$ cat src/rtl/countdown_timer.sv
// countdown_timer
//   Programmable down-counting timer peripheral. Software loads a start value,
//   the block counts toward zero and raises a sticky interrupt request on
//   expiry, held until acknowledged. One-shot and auto-reload modes, with an
//   optional prescaler that divides enabled clock cycles into count ticks.
//
// Parameters
//   WIDTH    : width of the count, load value and reload register
//   PRESCALE : enabled clk cycles per decrement (>= 1)
//
// Ports
//   clk         in   system clock, rising-edge
//   clr_n       in   asynchronous active-low reset
//   Enable      in   count enable; 0 freezes count and prescaler
//   load        in   one-cycle load strobe (wins over counting)
//   load_val    in   start/reload value, sampled with load
//   auto_reload in   sampled with load; 1 = periodic, 0 = one-shot
//   irq_ack     in   one-cycle acknowledge; clears irq and ovf
//   res         out  current count value (registered)
//   busy        out  1 while counting
//   irq         out  sticky expiry flag
//   ovf         out  sticky: expiry while irq was already pending
module countdown_timer #(
  parameter int WIDTH    = 32,
  parameter int PRESCALE = 1
) (
  input  logic             clk,
  input  logic             clr_n,
  input  logic             Enable,
  input  logic             load,
  input  logic [WIDTH-1:0] load_val,
  input  logic             auto_reload,
  input  logic             irq_ack,
  output logic [WIDTH-1:0] res,
  output logic             busy,
  output logic             irq,
  output logic             ovf
);

  localparam int PW = (PRESCALE > 1) ? $clog2(PRESCALE) : 1;
  localparam logic [PW-1:0]    PRESC_MAX = PW'(PRESCALE - 1);
  localparam logic [WIDTH-1:0] ONE       = WIDTH'(1);
  localparam logic [WIDTH-1:0] ZERO      = '0;

  typedef enum logic [1:0] {
    IDLE = 2'd0,
    RUN  = 2'd1,
    DONE = 2'd2
  } state_t;

  state_t           state_q, state_d;
  logic [WIDTH-1:0] res_q, res_d;
  logic [WIDTH-1:0] reload_q, reload_d;
  logic             mode_q, mode_d;
  logic [PW-1:0]    presc_q, presc_d;
  logic             irq_q, irq_d;
  logic             ovf_q, ovf_d;
  logic             expire;

  always_comb begin
    state_d  = state_q;
    res_d    = res_q;
    reload_d = reload_q;
    mode_d   = mode_q;
    presc_d  = presc_q;
    irq_d    = irq_q;
    ovf_d    = ovf_q;
    expire   = 1'b0;

    if (load) begin
      reload_d = load_val;
      mode_d   = auto_reload;
      res_d    = load_val;
      presc_d  = '0;
      state_d  = (load_val != ZERO) ? RUN : IDLE;
    end else if (state_q == RUN && Enable) begin
      if (presc_q == PRESC_MAX) begin
        presc_d = '0;
        // Expiry is detected at 1 so the count never wraps through zero.
        if (res_q > ONE) begin
          res_d = res_q - ONE;
        end else begin
          expire = 1'b1;
          if (mode_q) begin
            res_d = reload_q;
          end else begin
            res_d   = ZERO;
            state_d = DONE;
          end
        end
      end else begin
        presc_d = presc_q + PW'(1);
      end
    end

    // Acknowledge clears both flags; a same-cycle expiry then re-asserts irq
    // but is not counted as an overflow because the old request was consumed.
    if (irq_ack) begin
      irq_d = 1'b0;
      ovf_d = 1'b0;
    end
    if (expire) begin
      irq_d = 1'b1;
      if (irq_q && !irq_ack) begin
        ovf_d = 1'b1;
      end
    end
  end

  always_ff @(posedge clk or negedge clr_n) begin
    if (!clr_n) begin
      state_q  <= IDLE;
      res_q    <= '0;
      reload_q <= '0;
      mode_q   <= 1'b0;
      presc_q  <= '0;
      irq_q    <= 1'b0;
      ovf_q    <= 1'b0;
    end else begin
      state_q  <= state_d;
      res_q    <= res_d;
      reload_q <= reload_d;
      mode_q   <= mode_d;
      presc_q  <= presc_d;
      irq_q    <= irq_d;
      ovf_q    <= ovf_d;
    end
  end

  assign res  = res_q;
  assign busy = (state_q == RUN);
  assign irq  = irq_q;
  assign ovf  = ovf_q;

endmodule

$ cat config.mk
export PLATFORM = ihp-sg13g2
export DESIGN_NAME = countdown_timer
export DESIGN_NICKNAME = d
export VERILOG_FILES = /design/src/rtl/countdown_timer.sv
export SDC_FILE = /design/constraint.sdc
export NUM_CORES = 1
export LEC_CHECK = 0
export BUFFER_PORTS_ARGS = -buffer_cell sg13g2_buf_2
export CORE_MARGIN = 17
export CORE_UTILIZATION = 40
export CTS_BUF_LIST = sg13g2_buf_2 sg13g2_buf_4 sg13g2_buf_8
export CTS_CLUSTER_DIAMETER = 150
export DETAILED_ROUTE_END_ITERATION = 8
export PLACE_DENSITY = 0.68
export SYNTH_ARGS = -nofsm -noshare
export SYNTH_HDL_FRONTEND = slang
export SYNTH_SLANG_ARGS = --single-unit
$ cat constraint.sdc
create_clock -name clk -period 3.9 [get_ports clk]
set_input_delay 0.39 -clock clk [delete_from_list [all_inputs] [get_ports clk]]
set_output_delay 0.39 -clock clk [all_outputs]
set_load 0.05 [all_outputs]
# After elaboration in Yosys (flattened, before gate mapping)
# Cells that the tools add are included.
# op_classes
muxes	23
order_cmp	1
eq_ne	4
n_addsub	2
n_reduce_logical	8
# ops
operator	count
$mux W32	5
$gt A32 B1 Y1 const B	1
$reduce_bool A32 Y1	1
$sub A32 B1 Y32 const B	1
$mux W1	13
$mux W2	5
$ne A2 B2 Y1 const B	3
$reduce_and A4 Y1	1
$reduce_bool A2 Y1	2
$eq A2 B1 Y1 const B	1
$logic_and A1 B1 Y1	2
$reduce_and A2 Y1	1
$add A1 B1 Y1 const B	1
$logic_not A1 Y1	1
# totals
wordCells	45
reg_bits	70

# Longest topological paths before layout
# Gate-level depths: netlist of run 1.
# depth
word_depth	6
ltp_mapped	8
ltp_nobuf	5

# Least setup slack after synthesis of run 1
# OpenSTA, ideal clock, no wires.
# synth_path
path_type	reg2reg
start	register res_q[13] (netlist: res[13])
end	register res_q[6] (netlist: res[6])
slack_ps	2458
stages_incl_launch_ff	9
t_arrival_ps	1304
synth_period_minus_slack_ps	1442
t_required_ps	3762
setup_time_ps	138
cell_sequence	dfrbpq_1 > nor4_1 > nand4_1 > buf_2 > nor3_2 > buf_4 > buf_4 > a21oi_1 > a221oi_1
# synth_between
elab_chain_len	5
# synth_rtl
item	line_no	text
from (decl)	52	logic [WIDTH-1:0] res_q, res_d;
from (signal assigned)	121	res_q <= res_d;
$gt A32 B1 Y1	80	if (res_q > ONE) begin
$mux W32	80	
$mux W32	77	if (presc_q == PRESC_MAX) begin
$mux W32	76	end else if (state_q == RUN && Enable) begin
$mux W32	70	if (load) begin
# Every way passes these cells. The select of a mux whose other input is x is not followed.
# A chain may end at the register's enable or synchronous reset.

# Final worst setup path of run 1
# layout_path
start	register res_q[13] (netlist: res[13])
end	register res_q[7] (netlist: res[7])
# The elaborated chain is that of the path after synthesis.

==> metrics.md, run 1 <==
| Metric | Value |
|---|---|
| Mapped Cells | 426 |
| GRT Residual Overflow | 0 |
| Clk buf depth | 2 |
| Die ar. | 28100 um^2 |
| Metal4 wire len | ~510 um |
| Final net count | between 500 and 600 |
| Tapcell count | 0 |
| Tightest Pin Transition | between 500 and 600 ps |
| Yosys warns | 1 |
| Count leader, synth | dfrbpq_1 |
| Worst skew pair latency | 340 ps |
| Hold crit path type | primary input to flop |
| I/O pins | between 70 and 80 |
| Area of the multi-input gates | about 3300 um^2 |
| Final Non-Filler Cells | approximately 540 |
| # setup viols final | 0 |
| Metal3 wire len | 8120 um |
| CTS Root Cell | buf_4 |
| Final Max Slew Viols | 0 |
| CP Class | flop to flop |
| Register area share after synthesis | 0.474 |
| Critical Path Start Type | flop |
| First-pass GRT wire length | roughly 27000 um |
| Leak pwr | 0.598 uW |
| CORE AREA | between 15000 and 20000 um^2 |
| All-layer global routing usage | 0.0858 |
| Via density per instance | 6.95 |
| DRT Pass-1 Iters | 4 |
| Starting density of the core | 0.418 |
| Tcrit/Tclk final | 0.566 |
| Post-Syn Area | 7140 um^2 |
| Synth top area share | 0.474 |
| Clock sinks | 69 |
| RSZ-0062 raised after global routing | false |
| Reg area | around 3400 um^2 |
| Total routed wirelength | between 15000 and 20000 um |
| Worst-path clk slew | 30 ps |
| Mapped Nets | ~460 |
| Crit end category | flop |
| Dpl cell area | roughly 7800 um^2 |
| Routed vias | around 3700 |
| DRT Metal2 WL | 8700 um |
| CTS Buf Count | 17 |
| Synth top cells by count | dfrbpq_1 (69), o21ai_1 (29), a21oi_1 (27) |
| Avg WL per Cell | ~32 um |
| Yosys reg bits | 69 |
| Width of the die | 168 um |
| Vias in the first global route | between 3000 and 4000 |
| Post-route ant nets | 0 |
| Critical Path RT | 4100 ps |
| HPWL after DPL | ~14000 um |
| Ant diodes | 0 |
| Iter 0 DRT Violations | 241 |
| Die H | roughly 170 um |
| Status | complete, but fails checks |
| Syn_area_per_cell | around 17 um^2 |
| Setup bufs post-CTS | 0 |
| Area leader, netlist | dfrbpq_1 |
| # rows | 34 |
| Max-fanout violation count | 1 |
| Max transition margin | 0.769 |
| Synth Flop Type | dfrbpq_1 |
| CTS H-tree depth | 4 |
| Synth area leaders | dfrbpq_1 (47%), mux2_1 (5.1%), a221oi_1 (4.9%) |
| Initial antenna violation count | 0 |
| Post-route DRC | 0 |
| Dpl cells | between 500 and 600 |
| Power Density | about 230 nW/um^2 |
| Max Cap Viol | 0 |
| PortBufs | about 70 |
| Largest net degree at the start of global routing | 17 |
| Arrival time worst endpoint | roughly 2400 ps |
| Failing checks | max-fanout violations |
| Cell variety after synth | 35 |
| CP max FO | 8 |
| VDD IR max | 0.00666 V |
| Hold slack | 171 ps |
| Setup_tns | 0 ps |
| Routability Congestion | a little over 0.5 |
| # resized after CTS | 0 |
| Filler cells | approximately 1000 |
| Final hold violations | 0 |
| Final instance area | between 8000 and 9000 um^2 |
| Max layer used | Metal5 |
| Post-layout min period | 2210 ps |
| Share of cells above drive strength 1 | 0.181 |
| CTS tree | built |
| P&R area growth vs syn | 15.2% |
| Max Freq | 0.453 GHz |
| Clock skew | ~8.3 ps |
| Post-CTS Hold Fix Bufs | 0 |
==> area by class of cell <==
| class | instances | share of cell area |
|---|---|---|
| Multi-Input combinational cell | 301 | 0.400 |
| Timing Repair Buffer | 116 | 0.118 |
| Clock buffer | 17 | 0.0477 |
| Inverter | 23 | 0.0152 |
| Sequential cell | 69 | 0.411 |
| Clock inverter | 11 | 0.00728 |
==> report_power, final <==
part | internal [uW] | switching [uW]
combinational | 92.6 | 167
sequential | 1020 | 51.2
clock | 318 | 211
==> cells by family after synthesis <==
kind of cell    count (synthesis)  share of synthesized area
buf+inv                        56                     0.0651
compound gates                103                      0.159
xor+xnor                       14                     0.0285
flops                          69                      0.474
mux                            20                     0.0509
simple gates                  164                      0.222
==> critical path, stage by stage (launching register included) <==
cell	delay, ps
dfrbpq_1	230
nor4_1	280
nand4_1	400
buf_1	230
nor4_1	500
buf_1	260
a221oi_1	110
o21ai_1	50
==> layout by cell type, fill, tap and decap left out, types with 20 or more instances in the layout <==
cell       n
a21oi_1   27
a221oi_1  24
buf_1     44
buf_2     72
dfrbpq_1  69
inv_1     34
mux2_1    20
nand2_1   22
o21ai_1   29
==> routing by layer <==
metal,vias up,GRT usage
Metal4,3,0.000162
Metal5,-,0
Metal2,1799,0.211
Metal1,1826,-
Metal3,105,0.140
==> metrics by stage <==
| stage | setup WS (ps) | power (uW) | util |
|---|---|---|---|
| 5_1_grt | 1550 | 1930 | 0.481 |
| 4_1_cts | 1760 | 1870 | 0.481 |
| 3_5_place_dp | 1780 | 1340 | 0.455 |
| 2_1_floorplan | 2460 | 1250 | - |
| 6_report | 1690 | 1860 | 0.481 |
| 3_3_place_gp | 1880 | 1340 | 0.455 |
==> flip-flops by register name, summed over array words and instances, names as in the netlist <==
signal    count
ovf           1
state_q       2
res          32
mode_q        1
irq           1
reload_q     32
==> final timing paths <==
| path | start | slack (ps) | depth (start not counted) | end |
|---|---|---|---|---|
| hold / removal | irq_ack | 170 | 2 | ovf |
| min in group asynchronous | clr_n | 270 | 1 | reload_q[23] |
| setup / recovery | res[13] | 1690 | 7 | res[7] |
| hold reg to reg | ovf | 290 | 2 | ovf |
| max in group asynchronous | clr_n | 2840 | 4 | res[10] |
| setup reg to reg | res[13] | 1690 | 7 | res[7] |
No activity file was read; power rests on OpenSTA's default activity.
==> run 2: changes to the inputs <==
==> constraint.sdc (replaced) <==
create_clock -name clk -period 2.14 [get_ports clk]
set_input_delay 0.214 -clock clk [delete_from_list [all_inputs] [get_ports clk]]
set_output_delay 0.214 -clock clk [all_outputs]
set_load 0.05 [all_outputs]
==> metrics.md, run 2 (synthesis gave the netlist of run 1 again) <==
| Metric | Value |
|---|---|
| P&R area growth vs syn | 15.8% |
| Setup_tns | 0 ps |
| Post-route DRC | 0 |
| CTS tree | built |
| Tightest Pin Transition | roughly 400 ps |
| CTS H-tree depth | 4 |
| Status | complete, but fails checks |
| Worst Setup EP | res[6] |
| Share of cells above drive strength 1 | 0.183 |
| Final Non-Filler Cells | between 500 and 600 |
| Largest net degree at the start of global routing | 17 |
| I/O pins | 73 |
| CORE AREA | between 15000 and 20000 um^2 |
| CTS Buf Count | 17 |
| Max transition margin | 0.839 |
| Starting density of the core | 0.418 |
| Worst reg-to-reg path cell count | 7 |
| R2R setup slack | around 310 ps |
| Clock skew | 4.69 ps |
| Crit end category | flop |
| Routed vias | roughly 3700 |
| Failing checks | max-fanout violations |
| Critical Path RT | roughly 2300 ps |
| Tcrit/Tclk final | 0.853 |
| Die ar. | 28100 um^2 |
| R2R Path End | res[6] |
| PortBufs | 72 |
| GRT Residual Overflow | 0 |
| Tapcell count | 0 |
| VDD IR max | approximately 0.0044 V |
| Final hold violations | 0 |
| Avg WL per Cell | between 30 and 40 um |
| # setup viols final | 0 |
| CTS Root Cell | buf_4 |
| Ant diodes | 0 |
| Metal4 wire len | 649 um |
| DRT Pass-1 Iters | 5 |
| Reg-to-Reg Start | res[6] |
| Hold crit path type | primary input to flop |
| CP max FO | 8 |
| Leak pwr | 0.594 uW |
| Dpl cells | 512 |
| Max Cap Viol | 0 |
| Clock sinks | 69 |
| Clk buf depth | 2 |
| Post-layout min period | around 1800 ps |
| Most frequent cells in the layout | buf_2 (74), dfrbpq_1 (69), buf_1 (45) |
| CP Launch Point | res[6] |
| Arrival time worst endpoint | between 2000 and 2500 ps |
| Hold Startpoint | load_val[31] |
| CP Class | flop to flop |
| First-pass GRT wire length | approximately 26000 um |
| Final Max Slew Viols | 0 |
| Width of the die | 168 um |
| Iter 0 DRT Violations | 297 |
| Via density per instance | 6.92 |
| Post-route ant nets | 0 |
| Die H | 168 um |
| # rows | 34 |
| Power Density | around 410 nW/um^2 |
| Final net count | 570 |
| DRT Metal2 WL | 8690 um |
| HPWL after DPL | 13800 um |
| Initial antenna violation count | 0 |
| Most common cell after layout, fill and taps aside | buf_2 |
| Total routed wirelength | about 17000 um |
| Max-fanout violation count | 1 |
| RSZ-0062 raised after global routing | false |
| Max Freq | between 0.5 and 0.6 GHz |
| All-layer global routing usage | 0.0837 |
| Setup bufs post-CTS | 0 |
| Metal3 wire len | 7910 um |
| Worst skew pair latency | between 300 and 400 ps |
| Routability Congestion | between 0.5 and 0.6 |
| Critical Path Start Type | flop |
| Max layer used | Metal5 |
| Worst-path clk slew | 30 ps |
| Vias in the first global route | between 3000 and 4000 |
-- run 2: cell types whose count changed in the layout (fill, tap and decap cells not counted) --
cell           before  now
buf_1              44   45
buf_2              72   74
dlygate4sd3_1       0    1
-- run 2: area by class of cell --
cell class / count / area, um^2
Clock inverter: 11 / 59.9
Sequential cell: 69 / 3380
Timing Repair Buffer: 120 / 1010
Inverter: 23 / 125
Multi-Input combinational cell: 301 / 3290
Fill cell: 1012 / 8830
Clock buffer: 17 / 392
-- run 2: report_power, final --
group | switching [uW] | internal (uW) | total [uW]
registers | 90.7 | 1870 | 1960
logic | 307 | 170 | 477
clock network | 375 | 578 | 954
-- run 2: worst min path at each step --
stage | to | slack [ps] | depth (start not counted)
floorplan | res[8] | 270 | 2
global placement | reload_q[30] | 280 | 2
detailed placement | reload_q[30] | 290 | 2
CTS | reload_q[31] | 60 | 3
global route | reload_q[28] | 60 | 3
finish | reload_q[31] | 70 | 3
-- run 2: repair_timing --
action | in CTS | in global routing
endpoints found under the hold margin | 1 | 0
gates resized for setup | 0 | 0
hold buffers | 1 | 0
-- run 2: metal layers --
layer   global-route usage  up-vias
Metal4                   0        3
Metal5                   0        -
Metal1                   -     1842
Metal3               0.136      115
Metal2               0.207     1783
-- run 2: worst max-delay path, stage by stage (launching register included) --
cell and delay (ps):
dfrbpq_1 220, nor4_1 300, nand2_1 260, nor3_2 310
buf_2 230, buf_1 140, a21oi_1 80, a221oi_1 140
-- run 2: metrics by stage --
stage / util / hold slack, ps / setup WS, ps / area, um^2 / total power (uW)
after floorplan: - / 266 / 698 / 7140 / 2270
after global placement: 0.456 / 283 / 452 / 7790 / 2440
after detailed placement: 0.456 / 286 / 405 / 7790 / 2450
after CTS: 0.484 / 57.0 / 379 / 8260 / 3400
after global routing: 0.484 / 55.1 / 215 / 8260 / 3510
final: 0.484 / 67.5 / 314 / 8260 / 3390
==> run 3: changes to the inputs <==
--- a/config.mk
+++ b/config.mk
@@ -6,12 +6,13 @@
 export NUM_CORES = 1
 export LEC_CHECK = 0
 export BUFFER_PORTS_ARGS = -buffer_cell sg13g2_buf_2
+export CAP_MARGIN = 40
 export CORE_MARGIN = 17
-export CORE_UTILIZATION = 40
+export CORE_UTILIZATION = 35
 export CTS_BUF_LIST = sg13g2_buf_2 sg13g2_buf_4 sg13g2_buf_8
 export CTS_CLUSTER_DIAMETER = 150
 export DETAILED_ROUTE_END_ITERATION = 8
-export PLACE_DENSITY = 0.68
+export PLACE_DENSITY = 0.61
 export SYNTH_ARGS = -nofsm -noshare
 export SYNTH_HDL_FRONTEND = slang
 export SYNTH_SLANG_ARGS = --single-unit
==> metrics.md, run 3 (synthesis gave the netlist of run 1 again) <==
| Metric | Value |
|---|---|
| Max Cap Viol | 0 |
| Starting density of the core | 0.359 |
| Most common cell after layout, fill and taps aside | buf_2 |
| Reg-to-Reg Start | res[1] |
| Post-route DRC | 0 |
| Tightest Pin Transition | ~350 ps |
| RSZ-0062 raised after global routing | false |
| Largest net degree at the start of global routing | 17 |
| Filler cells | 1257 |
| Setup_tns | 0 ps |
| Clk buf depth | 2 |
| Avg WL per Cell | around 33 um |
| Clock skew | roughly 5.5 ps |
| Width of the die | approximately 180 um |
| Metal3 wire len | just over 8000 um |
| Ant diodes | 0 |
| Most frequent cells in the layout | buf_2 (74), dfrbpq_1 (69), buf_1 (46) |
| Final hold violations | 0 |
| Hold crit path type | primary input to flop |
| CTS tree | built |
| DRT Pass-1 Iters | 4 |
| CP Launch Point | res[1] |
| Sw Ratio | 0.230 |
| Worst-path clk slew | ~30 ps |
| Total routed wirelength | approximately 18000 um |
| Final Max Slew Viols | 0 |
| Routability Congestion | ~0.5 |
| All-layer global routing usage | 0.0805 |
| Hold Startpoint | irq_ack |
| Failing checks | max-fanout violations |
| Final net count | 570 |
| Reg area | roughly 3400 um^2 |
| CP Class | flop to flop |
| Metal4 wire len | a little under 900 um |
| Max layer used | Metal5 |
| Vias in the first global route | around 3900 |
| CORE AREA | between 15000 and 20000 um^2 |
| Initial antenna violation count | 0 |
| Max Freq | between 0.5 and 0.6 GHz |
| # setup viols final | 0 |
| Power Density | between 400 and 500 nW/um^2 |
| Switching power total | 787 uW |
| Tcrit/Tclk final | 0.865 |
| Clk pwr share | 0.287 |
| Post-layout min period | around 1900 ps |
| Clock sinks | slightly below 70 |
| Critical Path RT | 2250 ps |
| Iter 0 DRT Violations | between 200 and 250 |
| # rows | 37 |
| Combinational group share of total power | 0.139 |
| # resized after CTS | 0 |
| Max transition margin | 0.862 |
| CTS Buf Count | 17 |
| GRT Residual Overflow | 0 |
| Status | complete, but fails checks |
| Routed vias | 3700 |
| CP max FO | 8 |
| DRT Metal2 WL | 8830 um |
| Pint | approximately 2600 uW |
| Critical Path Start Type | flop |
| HPWL after DPL | ~14000 um |
| Area of the multi-input gates | approximately 3300 um^2 |
| Layout Utilization | 0.416 |
| Leak pwr | around 0.76 uW |
| Worst skew pair latency | between 200 and 250 ps |
| Arrival time worst endpoint | 1960 ps |
| Sequential share of power | 0.573 |
| Die ar. | about 31000 um^2 |
| VDD IR max | around 0.0025 V |
| Die H | 177 um |
| I/O pins | 73 |
| Post-CTS Hold Fix Bufs | 0 |
| CTS Root Cell | buf_8 |
| Post-route ant nets | 0 |
| Via density per instance | 6.84 |
| PortBufs | a little over 70 |
| Setup bufs post-CTS | 0 |
| CTS H-tree depth | 4 |
| Max-fanout violation count | 1 |
| Share of cells above drive strength 1 | 0.183 |
| Crit end category | flop |
| P&R area growth vs syn | 15.8% |
| Tapcell count | 0 |
| First-pass GRT wire length | between 20000 and 30000 um |
## run 3: cell types whose count changed in the layout (fill, tap and decap cells not counted), sizes merged
cell         change
buf              +1
dlygate4sd3      -1
## run 3: layout make-up
cell class | count | share of cell area
Clock buffer | 17 | 0.0485
Clock inverter | 11 | 0.00725
Multi-Input combinational cell | 301 | 0.398
Timing Repair Buffer | 120 | 0.122
Sequential cell | 69 | 0.409
Inverter | 23 | 0.0152
## run 3: routing by layer
layer   global-route usage  vias to the layer above
Metal5                   0                        -
Metal4             0.00665                        2
Metal3               0.132                      107
Metal2               0.190                     1751
Metal1                   -                     1840
## run 3: final timing paths
| kind | slack [ps] | end | cells past startpoint |
|---|---|---|---|
| max in group asynchronous | 1290 | reload_q[30] | 4 |
| setup reg to reg | 290 | res[1] | 7 |
| hold / removal | 100 | ovf | 2 |
| hold reg to reg | 290 | ovf | 2 |
| setup / recovery | 290 | res[1] | 7 |
| min in group asynchronous | 230 | res[7] | 1 |
## run 3: power by group through the flow
stage | clock network (uW) | registers, uW | logic [uW]
after global placement | 0 | 1970 | 476
after floorplan | 0 | 2050 | 220
after CTS | 1000 | 1960 | 479
final | 982 | 1960 | 476
after detailed placement | 0 | 1970 | 476
after global routing | 1060 | 1970 | 519
## run 3: worst max-delay path, cell delays in order (launching register included)
cell	delay [ps]
dfrbpq_1	250
nor4_1	290
nand2_1	250
nor3_2	330
buf_1	280
buf_1	130
nand4_1	120
nand3_1	70
## run 3: metrics by stage
| stage | power [uW] | hold WS, ps | area, um^2 | setup WS [ps] | cells |
|---|---|---|---|---|---|
| 2_1_floorplan | 2270 | 266 | 7140 | 698 | 426 |
| 3_3_place_gp | 2440 | 276 | 7800 | 439 | 513 |
| 3_5_place_dp | 2450 | 282 | 7800 | 379 | 513 |
| 4_1_cts | 3440 | 84.6 | 8260 | 349 | 541 |
| 5_1_grt | 3550 | 77.7 | 8260 | 148 | 541 |
| 6_report | 3420 | 104 | 8260 | 289 | 541 |
